### src/rtl/nand_target_emu.sv
// Single-LUN ONFI synchronous NAND target emulator with one page buffer.
// DDR is collapsed to one byte per CLK; DOUT bytes appear one cycle after sampling.
module nand_target_emu #(
    parameter int          PAGE_BYTES   = 64,
    parameter int          COL_W        = 6,
    parameter logic [39:0] ID_BYTES     = 40'h2C884BA900,
    parameter int          READ_CYCLES  = 25,
    parameter int          PROG_CYCLES  = 200,
    parameter int          RESET_CYCLES = 10
) (
    input  logic       CLK,
    input  logic       RST,
    input  logic       CEN,
    input  logic       CLE,
    input  logic       ALE,
    input  logic       WRN,
    input  logic [7:0] DQ_IN,
    output logic [7:0] DQ_OUT,
    output logic       DQ_OE,
    output logic       DQS_OUT,
    output logic       DQS_OE,
    output logic       RBN
);

    localparam int TMR_W = 16;

    typedef enum logic [2:0] {S_IDLE, S_ADDR, S_DIN, S_BUSY, S_DOUT} state_e;
    typedef enum logic [1:0] {OP_ID, OP_READ, OP_PROG} op_e;
    typedef enum logic [1:0] {M_ID, M_STATUS, M_PAGE} mode_e;

    state_e             state_q, state_d;
    op_e                op_q, op_d;
    mode_e              mode_q, mode_d;
    logic               to_dout_q, to_dout_d;
    logic [2:0]         addr_cnt_q, addr_cnt_d;
    logic [7:0]         col_lo_q, col_lo_d;
    logic [COL_W-1:0]   col_q, col_d;
    logic [2:0]         idx_q, idx_d;
    logic [TMR_W-1:0]   timer_q, timer_d;
    logic               pend_q, pend_d;
    logic [7:0]         pend_byte_q, pend_byte_d;
    logic               dq_oe_q, dq_oe_d;
    logic               dqs_q, dqs_d;
    logic [7:0]         dq_out_q, dq_out_d;
    logic [7:0]         buf_q [PAGE_BYTES];
    logic               buf_we;

    logic       is_cmd, is_addr, is_din, is_dout, rdy;
    logic [7:0] status, id_byte;

    assign is_cmd  = !CEN &&  CLE && !ALE &&  WRN;
    assign is_addr = !CEN && !CLE &&  ALE &&  WRN;
    assign is_din  = !CEN &&  CLE &&  ALE &&  WRN;
    assign is_dout = !CEN &&  CLE &&  ALE && !WRN;
    assign rdy     = (timer_q == '0);
    assign status  = {1'b1, rdy, rdy, 5'b00000};

    always_comb begin
        case (idx_q)
            3'd0:    id_byte = ID_BYTES[39:32];
            3'd1:    id_byte = ID_BYTES[31:24];
            3'd2:    id_byte = ID_BYTES[23:16];
            3'd3:    id_byte = ID_BYTES[15:8];
            3'd4:    id_byte = ID_BYTES[7:0];
            default: id_byte = 8'h00;
        endcase
    end

    always_comb begin
        state_d     = state_q;
        op_d        = op_q;
        mode_d      = mode_q;
        to_dout_d   = to_dout_q;
        addr_cnt_d  = addr_cnt_q;
        col_lo_d    = col_lo_q;
        col_d       = col_q;
        idx_d       = idx_q;
        timer_d     = timer_q;
        pend_d      = 1'b0;
        pend_byte_d = pend_byte_q;
        buf_we      = 1'b0;

        // The busy timer runs regardless of CEN or bus activity.
        if (timer_q != '0) timer_d = timer_q - TMR_W'(1);
        if (state_q == S_BUSY && timer_q == TMR_W'(1)) begin
            state_d = to_dout_q ? S_DOUT : S_IDLE;
            if (to_dout_q) mode_d = M_PAGE;
        end

        if (is_cmd) begin
            if (DQ_IN == 8'h70) begin
                mode_d = M_STATUS;
            end else if (DQ_IN == 8'hFF) begin
                state_d    = S_BUSY;
                timer_d    = TMR_W'(RESET_CYCLES);
                to_dout_d  = 1'b0;
                col_d      = '0;
                addr_cnt_d = '0;
            end else if (state_q != S_BUSY) begin
                case (DQ_IN)
                    8'h90, 8'h00, 8'h80: begin
                        state_d    = S_ADDR;
                        addr_cnt_d = '0;
                        op_d       = (DQ_IN == 8'h90) ? OP_ID :
                                     (DQ_IN == 8'h00) ? OP_READ : OP_PROG;
                    end
                    8'h30: begin
                        if (state_q == S_ADDR && op_q == OP_READ &&
                            addr_cnt_q == 3'd5) begin
                            state_d   = S_BUSY;
                            timer_d   = TMR_W'(READ_CYCLES);
                            to_dout_d = 1'b1;
                        end else begin
                            state_d = S_IDLE;
                        end
                    end
                    8'h10: begin
                        if (state_q == S_DIN) begin
                            state_d   = S_BUSY;
                            timer_d   = TMR_W'(PROG_CYCLES);
                            to_dout_d = 1'b0;
                        end else begin
                            state_d = S_IDLE;
                        end
                    end
                    default: state_d = S_IDLE;
                endcase
            end
        end else if (is_addr && state_q == S_ADDR) begin
            if (op_q == OP_ID) begin
                state_d = S_DOUT;
                mode_d  = M_ID;
                idx_d   = '0;
            end else if (addr_cnt_q != 3'd5) begin
                addr_cnt_d = addr_cnt_q + 3'd1;
                if (addr_cnt_q == 3'd0) begin
                    col_lo_d = DQ_IN;
                    col_d    = COL_W'({8'h00, DQ_IN});
                end else if (addr_cnt_q == 3'd1) begin
                    col_d = COL_W'({DQ_IN, col_lo_q});
                end
                if (addr_cnt_q == 3'd4 && op_q == OP_PROG) state_d = S_DIN;
            end
        end else if (is_din && state_q == S_DIN) begin
            buf_we = 1'b1;
            col_d  = col_q + COL_W'(1);
        end else if (is_dout && (mode_q == M_STATUS || state_q == S_DOUT)) begin
            pend_d = 1'b1;
            case (mode_q)
                M_STATUS: pend_byte_d = status;
                M_ID: begin
                    pend_byte_d = id_byte;
                    if (idx_q != 3'd5) idx_d = idx_q + 3'd1;
                end
                default: begin
                    pend_byte_d = buf_q[col_q];
                    col_d       = col_q + COL_W'(1);
                end
            endcase
        end
    end

    always_comb begin
        dq_oe_d  = pend_q;
        dqs_d    = pend_q ? ~dqs_q : 1'b0;
        dq_out_d = pend_q ? pend_byte_q : dq_out_q;
    end

    always_ff @(posedge CLK) begin
        if (RST) begin
            state_q     <= S_IDLE;
            op_q        <= OP_ID;
            mode_q      <= M_PAGE;
            to_dout_q   <= 1'b0;
            addr_cnt_q  <= '0;
            col_lo_q    <= '0;
            col_q       <= '0;
            idx_q       <= '0;
            timer_q     <= '0;
            pend_q      <= 1'b0;
            pend_byte_q <= '0;
            dq_oe_q     <= 1'b0;
            dqs_q       <= 1'b0;
            dq_out_q    <= '0;
        end else begin
            state_q     <= state_d;
            op_q        <= op_d;
            mode_q      <= mode_d;
            to_dout_q   <= to_dout_d;
            addr_cnt_q  <= addr_cnt_d;
            col_lo_q    <= col_lo_d;
            col_q       <= col_d;
            idx_q       <= idx_d;
            timer_q     <= timer_d;
            pend_q      <= pend_d;
            pend_byte_q <= pend_byte_d;
            dq_oe_q     <= dq_oe_d;
            dqs_q       <= dqs_d;
            dq_out_q    <= dq_out_d;
        end
    end

    always_ff @(posedge CLK) begin
        if (!RST && buf_we) buf_q[col_q] <= DQ_IN;
    end

    assign DQ_OUT  = dq_out_q;
    assign DQ_OE   = dq_oe_q;
    assign DQS_OUT = dqs_q;
    assign DQS_OE  = dq_oe_q;
    assign RBN     = rdy;

endmodule

### config.mk
export PLATFORM = asap7
export DESIGN_NAME = nand_target_emu
export DESIGN_NICKNAME = d
export VERILOG_FILES = /design/src/rtl/nand_target_emu.sv
export SDC_FILE = /design/constraint.sdc
export NUM_CORES = 1
export LEC_CHECK = 0
export BUFFER_PORTS_ARGS = -buffer_cell BUFx2_ASAP7_75t_R
export CORE_MARGIN = 1
export CORE_UTILIZATION = 46
export CORNER = BC
export DETAILED_ROUTE_END_ITERATION = 6
export GPL_TIMING_DRIVEN = 0
export SKIP_CTS_REPAIR_TIMING = 1
export SLEW_MARGIN = 20
export SYNTH_ARGS = -nofsm -noshare
export SYNTH_HDL_FRONTEND = slang
export SYNTH_SLANG_ARGS = --single-unit
### constraint.sdc
# times in ps, capacitances in fF
create_clock -name CLK -period 410 [get_ports CLK]
set_input_delay 82 -clock CLK [delete_from_list [all_inputs] [get_ports CLK]]
set_output_delay 82 -clock CLK [all_outputs]
set_load 1 [all_outputs]
# == Word-level counts from Yosys, hierarchy flattened ==
# Memory sizes are Yosys's and may differ from the RTL's. A register that Yosys moved wholly into a read port is not among the register bits.
# Index checks and enable logic that the tools add are counted.
# word_totals
ff_bits,61
ramBits,512
inputBits,14
output_inout_bits,12
word_cells,181
mem_count,1
# classes
add_sub_neg,4
n_eq_ne,36
muxes,69
bitwise_logic,8
reduce_logical,49
# memory_table
name,words,width,read_ports,rd_clocked_by_memory_dff,write_ports,line_no,rtl
buf_q,64,8,1,1,1,45,logic [7:0] buf_q [PAGE_BYTES];
# op_table
operator,count
$mux W16,7
$mux W6,13
$mux W3,24
$pmux W16 S2,1
$pmux W8 S4,1
$eq A8 B8 Y1 const B,3
$mux W2,10
$reduce_and A6 Y1,3
$logic_and A1 B1 Y1,17
$eq A16 B1 Y1 const B,1
$logic_not A16 Y1,1
$pmux W8 S2,1
$reduce_bool A16 Y1,1
$sub A16 B1 Y16 const B,1
$ne A3 B3 Y1 const B,5
$eq A3 B2 Y1 const B,4
$reduce_bool A2 Y1,6
$mux W1,10
$reduce_and A5 Y1,2
$eq A3 B1 Y1 const B,3
$eq A3 B3 Y1 const B,3
$eq A8 B5 Y1 const B,1
$eq A8 B6 Y1 const B,1
$eq A8 B7 Y1 const B,1
other kinds (25),46

# == Depth between registers and ports, before layout ==
# Gate-level depths: netlist of run 1.
# depth
word_depth,11
ltp_mapped,10
depth_no_buf,7

# == Worst setup path before layout of run 1 ==
# No wires, ideal clock.
# synth_path
path_type,input to register
start,input port RST
end,memory buf_q[9][4]
setup_ps,15.1
arrival_time_ps,265.9
setup_slack_ps,129.0
stages,10
cell_sequence,BUFx3 > INVx1 > AND4x1 > AND3x1 > BUFx3 > BUFx4f > NAND2x2 > BUFx3 > NAND2x1 > OA21x2
# synth_via
elab_chain_len,4
# synth_rtl
item,line_no,rtl
"start, declared",12,"input logic RST,"
$logic_not A1 Y1,204,if (!RST && buf_we) buf_q[col_q] <= DQ_IN;
$logic_and A1 B1 Y1,204,
$mux W1,204,
$mux W1 (implied by the code),204,
"end, declared",45,
# Every way passes these cells.

# == Worst setup path in the final report of run 1 ==
# layout_path
start,register timer_q[0]
end,output port RBN
# layout_via
elab_chain_len,1
# layout_rtl
item,line_no,rtl
"start, declared",39,"logic [TMR_W-1:0] timer_q, timer_d;"
"start signal, assigned",194,timer_q <= timer_d;
$logic_not A16 Y1,55,assign rdy = (timer_q == '0);
"end, declared",22,output logic RBN
# Every way passes these cells.

==> results.cfg, run 1 <==
[flow_run]
maxCapViolations = 0

[finish]
drive_gt1_frac = 0.343
stdcell_area_sq_um = 427
fin_cells = 3553
syn2layout_area_growth_pct = 5.85
nNetsFinal = 3272
antennaDiodeCount = 0
nFillCells = 4526

[clocking]
cts_root_buf = BUFx8
h-tree-depth = 2
numCtsBuffers = 34
clk_path_buf_depth = 3
clk_latency_ps = 75
cts.clk_slew.worst_paths_ps = 14
cts_sinks = 579
tritoncts = built

[synth]
syn_inst = 3200
synth_common_cells = NAND2x1 (629), DFFHQNx1 (579), OA21x2 (452)
synth_top_area_frac = 0.418
yosys-top-cells-area = DFFHQNx1 (42%), NAND2x1 (14%), OA21x2 (11%), OA211x2 (7.3%), AO21x1 (6.4%)
synthArstFlopShare = 0
yosysMostFrequentCell = NAND2x1
ys_types = 39
synth_largest_area_cell = DFFHQNx1
ys.flop_type = DFFHQNx1
ys_seq_elements = 579
synth_area_per_cell_sq_um = 0.126
synth_nets = 3214
yosys_warnings = 1
ys_seq_area_frac = 0.418
synth_area_sq_um = 403

[floorplan]
rows = 109
die_h_um = 31.6
die_x_um = 31.6
start_util = 0.464
ios = 26
dieArea_sq_um = 1000
core_region_area_sq_um = 869

[global_route]
grt_pass1_vias = 26600
grt.total_usage = 0.158
grt_max_degree = 24
grt_pass1_wl_mm = 18.5
overflow = 0

[worst_hold_path]
hp-class = in2reg

[routing]
detailroute.wirelength.m4_mm = 1.84
finalWirelength_mm = 13.6
ant_nets = 0
drtIter0Drc = 722
vias = 31800
via_per_inst = 8.95
route.m3.wl_mm = 6.45
wl_m2_mm = 4.85
drc = 0
firstDrtPassIters = 4
avgRoutedWirePerCell_um = 3.83

[placement]
placed_area_sq_um = 413
io_buffers = 22
pre_cts_ws_ps = 72.3
place_congestion = 0.665
placed_cells = 3495
dpl.hpwl_mm = 9.53

[critical_path]
slowest_delay_ps = 54
startpoint_type = flip-flop
r2r-end = pend_byte_q[2]$_SDFFE_PP0P_
path_delay_family = simple AND/OR/NAND/NOR gates
crit_required_ps = 328
slowest_stage = DFFHQNx1
critPathKind = reg2out
endpoint = RBN
crit_cells = 5
crit_start = timer_q[0]$_SDFF_PP0_
crit_arrival_ps = 247
r2r_setup_slack_ps = 86
crit_buf_inv = 2
critical_path.max_fanout = 7
rr_worst_depth = 9
cp_cell_sequence = AND5x1 > NAND2x1 > OR3x1 > INVx1 > BUFx2
end_kind = output port

[sta]
period_share = 0.803
maxSlewHeadroom = 0.713
fin_skew_ps = 9.19
worstMarginPinSlew_ps = 91.8
rsz0062_at_grt = false
finalSetupTns_ps = 0
setup_ws_ps = 80.6
fin_hold_ws_ps = 27.7
fin_crit_ps = 329
fmax_ghz = 3.04
setup_viol = 0
finalHoldViolations = 0
slew_viol_final = 0

[outcome]
status = completed

[power_and_ir_drop]
ir_drop_mv = 4.77
leakagePower_uw = 0.322
powerDensity_nw_per_um2 = 9870
-- flip-flops by register name, summed over array words and instances, names as in the netlist, 3 cells and up, named ones only --
register	flops
col_lo_q	6
pend_byte_q	8
DQ_OUT	8
addr_cnt_q	3
state_q	3
idx_q	3
col_q	6
buf_q	512
timer_q	16
-- metrics by stage --
| stage | util | total power [uW] |
|---|---|---|
| finish | 0.491 | 4210 |
| global route | 0.491 | 4270 |
| CTS | 0.491 | 4210 |
| detailed placement | 0.475 | 2550 |
| global placement | 0.475 | 2550 |
| floorplan | - | 2480 |
-- report_power, final --
part / internal (uW) / total, uW / switching (uW)
Sequential: 2150 / 2160 / 17.2
Combinational: 134 / 325 / 191
Clock: 930 / 1730 / 797
-- cell families after synthesis --
family	after synthesis	synth area share
flops	579	0.418
xor+xnor	10	0.00397
simple gates	1004	0.225
compound gates	1052	0.268
buf+inv	555	0.0847
-- area by class of cell --
cell class | instances | area [sq um] | area share
multi-input cells | 2066 | 200 | 0.469
flip-flops and latches | 579 | 169 | 0.395
plain buffers | 262 | 21.3 | 0.0498
clock buffers | 52 | 13.6 | 0.0319
inverters | 293 | 12.9 | 0.0302
well taps | 273 | 7.96 | 0.0186
repair buffers | 22 | 1.60 | 0.00376
clock inverters | 6 | 0.437 | 0.00102
-- layer usage --
layer / part of all wire / track usage / vias to the layer above
M7: 0.0010 / 0.00100 / -
M6: 0.0029 / 0.00372 / 4
M5: 0.030 / 0.0330 / 17
M4: 0.14 / 0.0577 / 266
M3: 0.47 / 0.320 / 2607
M2: 0.36 / 0.356 / 18000
M1: - / - / 10900
-- how the worst min path moves through the flow --
stage	from	to	slack, ps	depth (start not counted)
after CTS	RST	DQS_OE$_SDFF_PP0_	22	2
after global routing	RST	DQS_OE$_SDFF_PP0_	23	2
after global placement	DQS_OUT$_SDFF_PP0_	DQS_OUT$_SDFF_PP0_	41	1
after detailed placement	timer_q[15]$_SDFF_PP0_	timer_q[15]$_SDFF_PP0_	41	2
final	RST	DQS_OE$_SDFF_PP0_	28	2
after floorplan	DQS_OUT$_SDFF_PP0_	DQS_OUT$_SDFF_PP0_	40	1
-- layout by cell type (no fill, tap or decap), drive strengths merged, types with 2 or more instances in the layout --
cell,instances
AO22,2
OA211,251
BUF,336
NOR2,38
OR3,35
AND2,28
OR4,55
DFFHQN,579
AO32,6
XNOR2,7
NAND2,645
AND5,6
AO21,295
AND3,149
OA21,452
OA22,4
OR5,13
INV,299
OAI21,9
AND4,24
AO33,10
OR2,9
AOI21,18
XOR2,3
Note: power is estimated with default switching activity, not from simulation.
==> run 2: changes to the inputs <==
--- a/config.mk
+++ b/config.mk
@@ -5,12 +5,14 @@
 export SDC_FILE = /design/constraint.sdc
 export NUM_CORES = 1
 export LEC_CHECK = 0
+export ABC_AREA = 1
 export BUFFER_PORTS_ARGS = -buffer_cell BUFx2_ASAP7_75t_R
 export CORE_MARGIN = 1
 export CORE_UTILIZATION = 46
 export CORNER = BC
 export DETAILED_ROUTE_END_ITERATION = 6
 export GPL_TIMING_DRIVEN = 0
+export PLACE_DENSITY = 0.66
 export SKIP_CTS_REPAIR_TIMING = 1
 export SLEW_MARGIN = 20
 export SYNTH_ARGS = -nofsm -noshare
==> constraint.sdc (replaced) <==
# times in ps, capacitances in fF
create_clock -name CLK -period 290 [get_ports CLK]
set_input_delay 58 -clock CLK [delete_from_list [all_inputs] [get_ports CLK]]
set_output_delay 58 -clock CLK [all_outputs]
set_load 1 [all_outputs]
==> run 2 against run 1 <==
  * Total power rose by 45%
  * Register-to-register slack got worse by 82 ps
  * Critical path type is now reg2reg
  * Clock power rose by 45%
  * Final area rose by 10%
  * Synthesized cell count rose by 17%
==> results.cfg, run 2 <==
[outcome]
status = completed

[global_route]
grt_pass1_wl_mm = 17.9
overflow = 0
grt.total_usage = 0.137
grt_pass1_vias = 27200
grt_max_degree = 24

[floorplan]
ios = 26
die_x_um = 33.1
rows = 115
core_region_area_sq_um = 966
die_h_um = 33.1
dieArea_sq_um = 1100
start_util = 0.462

[synth]
yosys-top-cells-area = DFFHQNx1 (38%), NOR2x1 (11%), AO21x1 (10%), AOI21x1 (9.8%), NAND2x1 (8.6%)
yosys_warnings = 1
synth_nets = 3756
ys.flop_type = DFFHQNx1
synth_area_per_cell_sq_um = 0.119
ys_seq_elements = 579
synth_common_cells = DFFHQNx1 (579), NOR2x1 (554), AO21x1 (534)
synth_largest_area_cell = DFFHQNx1
ys_types = 38
synthArstFlopShare = 0
synth_top_area_frac = 0.378
synth_area_sq_um = 446
syn_inst = 3742
yosysMostFrequentCell = DFFHQNx1
ys_seq_area_frac = 0.378

[finish]
final_common_cell = DFFHQNx1
most-common-layout-cells = DFFHQNx1 (579), NOR2x1 (553), AO21x1 (534), INVx1 (461), NAND2x1 (438)
drive_gt1_frac = 0.158
largest_register_ffs = 512
nNetsFinal = 3813
top_register = buf_q
antennaDiodeCount = 0
finish.utilization = 0.488
reg_top3 = buf_q: 512 flops, timer_q: 16 flops
syn2layout_area_growth_pct = 5.55

[routing]
finalWirelength_mm = 12.9
firstDrtPassIters = 4
drc = 0
drtIter0Drc = 610
avgRoutedWirePerCell_um = 3.14
via_per_inst = 7.85
ant_nets = 0
vias = 32300

[sta]
maxSlewHeadroom = 0.702
fin_skew_ps = 10.7
worstMarginPinSlew_ps = 95.2
rsz0062_at_grt = true
fin_crit_ps = 286
setup_viol = 0
finalHoldViolations = 0
fmax_ghz = 3.50
setup_ws_ps = 4.44
slew_viol_final = 0
period_share = 0.985

[worst_hold_path]
worst_hold_path.num_cells = 3
min_from = RST
hp-class = in2reg
holdPathEnd = DQS_OE$_SDFF_PP0_

[critical_path]
r2r_setup_slack_ps = 4
rr_worst_depth = 9
critPathKind = reg2reg
crit_required_ps = 349
r2r-start = state_q[1]$_SDFF_PP0_
critical_path.max_fanout = 10
r2r-end = buf_q[61][7]$_DFFE_PP_
startpoint_type = flip-flop
end_kind = flip-flop
crit_arrival_ps = 345

[clocking]
clk_latency_ps = 76
h-tree-depth = 2
cts.clk_slew.worst_paths_ps = 15
tritoncts = built
cts_sinks = 579
cts_root_buf = BUFx8
numCtsBuffers = 34
clk_path_buf_depth = 3

[power_and_ir_drop]
total_power_uw = 6130
leakagePower_uw = 0.323
ir_drop_mv = 7.29
powerDensity_nw_per_um2 = 13000

[placement]
pre_cts_ws_ps = -17.7
place_congestion = 0.685
dpl.hpwl_mm = 9.38
io_buffers = 21

[flow_run]
maxCapViolations = 0
-- run 2: changes by cell type in the layout (fill, tap and decap cells not counted), sizes merged, moves of 189 or more --
cell   delta
OAI21   +189
OA21    -422
AO21    +239
NAND2   -197
AOI21   +358
NOR2    +520
OA211   -246
-- run 2: metrics by stage --
stage	cells	instance area, sq um	hold slack (ps)	setup TNS, ps
2_1_floorplan	3742	446	34.5	0
3_3_place_gp	4051	456	35.4	-196
3_5_place_dp	4051	456	35.4	-246
4_1_cts	4111	471	16.1	-12.1
5_1_grt	4111	471	21.0	-63.8
6_report	4111	471	23.6	0
-- run 2: cells by family after synthesis --
family,Yosys count,synth area share
XOR/XNOR,10,0.00359
buffers and inverters,716,0.0905
flip-flops,579,0.378
AND/OR/NAND/NOR,1287,0.262
AO/OA/AOI/OAI,1150,0.265
-- run 2: metal layers --
| layer | routed length [um] | vias up | track usage |
|---|---|---|---|
| M1 | - | 11900 | - |
| M2 | 5050 | 18100 | 0.331 |
| M3 | 6140 | 2141 | 0.276 |
| M4 | 1480 | 145 | 0.0408 |
| M5 | 214 | 9 | 0.0164 |
| M6 | 31 | 0 | 0.00262 |
| M7 | 0 | - | 0 |
-- run 2: worst max path at each step --
| stage | start | endpoint | slack, ps | cells past startpoint |
|---|---|---|---|---|
| floorplan | DQ_IN[3] | flip-flop | 36 | 10 |
| global placement | DQ_IN[2] | col_q[0]$_SDFFE_PP0P_ | -17 | 10 |
| detailed placement | DQ_IN[2] | flip-flop | -18 | 10 |
| CTS | timer_q[1]$_SDFF_PP0_ | RBN | -12 | 5 |
| global route | state_q[1]$_SDFF_PP0_ | buf_q[53][1]$_DFFE_PP_ | -4 | 9 |
| finish | state_q[1]$_SDFF_PP0_ | buf_q[61][7]$_DFFE_PP_ | 4 | 9 |
-- run 2: power by group --
part | internal [uW] | switching (uW) | leakage [uW] | total [uW]
clock | 1350 | 1150 | 0.0142 | 2500
sequential | 3040 | 17.2 | 0.0796 | 3050
combinational | 218 | 358 | 0.230 | 576
total | 4600 | 1530 | 0.323 | 6130
-- run 2: cell type report --
type,instances,area (sq um)
clock inverter,7,0.933
timing repair buffer,21,1.53
clock buffer,53,13.9
inverter,467,20.6
sequential,579,169
multi-input combinational,2447,237
tap,288,8.40
buffer,249,19.8
fill,5244,495
-- run 2: worst max-delay path, cell delays in order (launching register included) --
cell      delay [ps]
DFFHQNx1          49
NOR2x1            22
AND2x2            27
NAND2x2           15
NOR2x2            18
BUFx3             25
AND4x1            14
BUFx2             29
NAND2x1           39
AO21x1            20
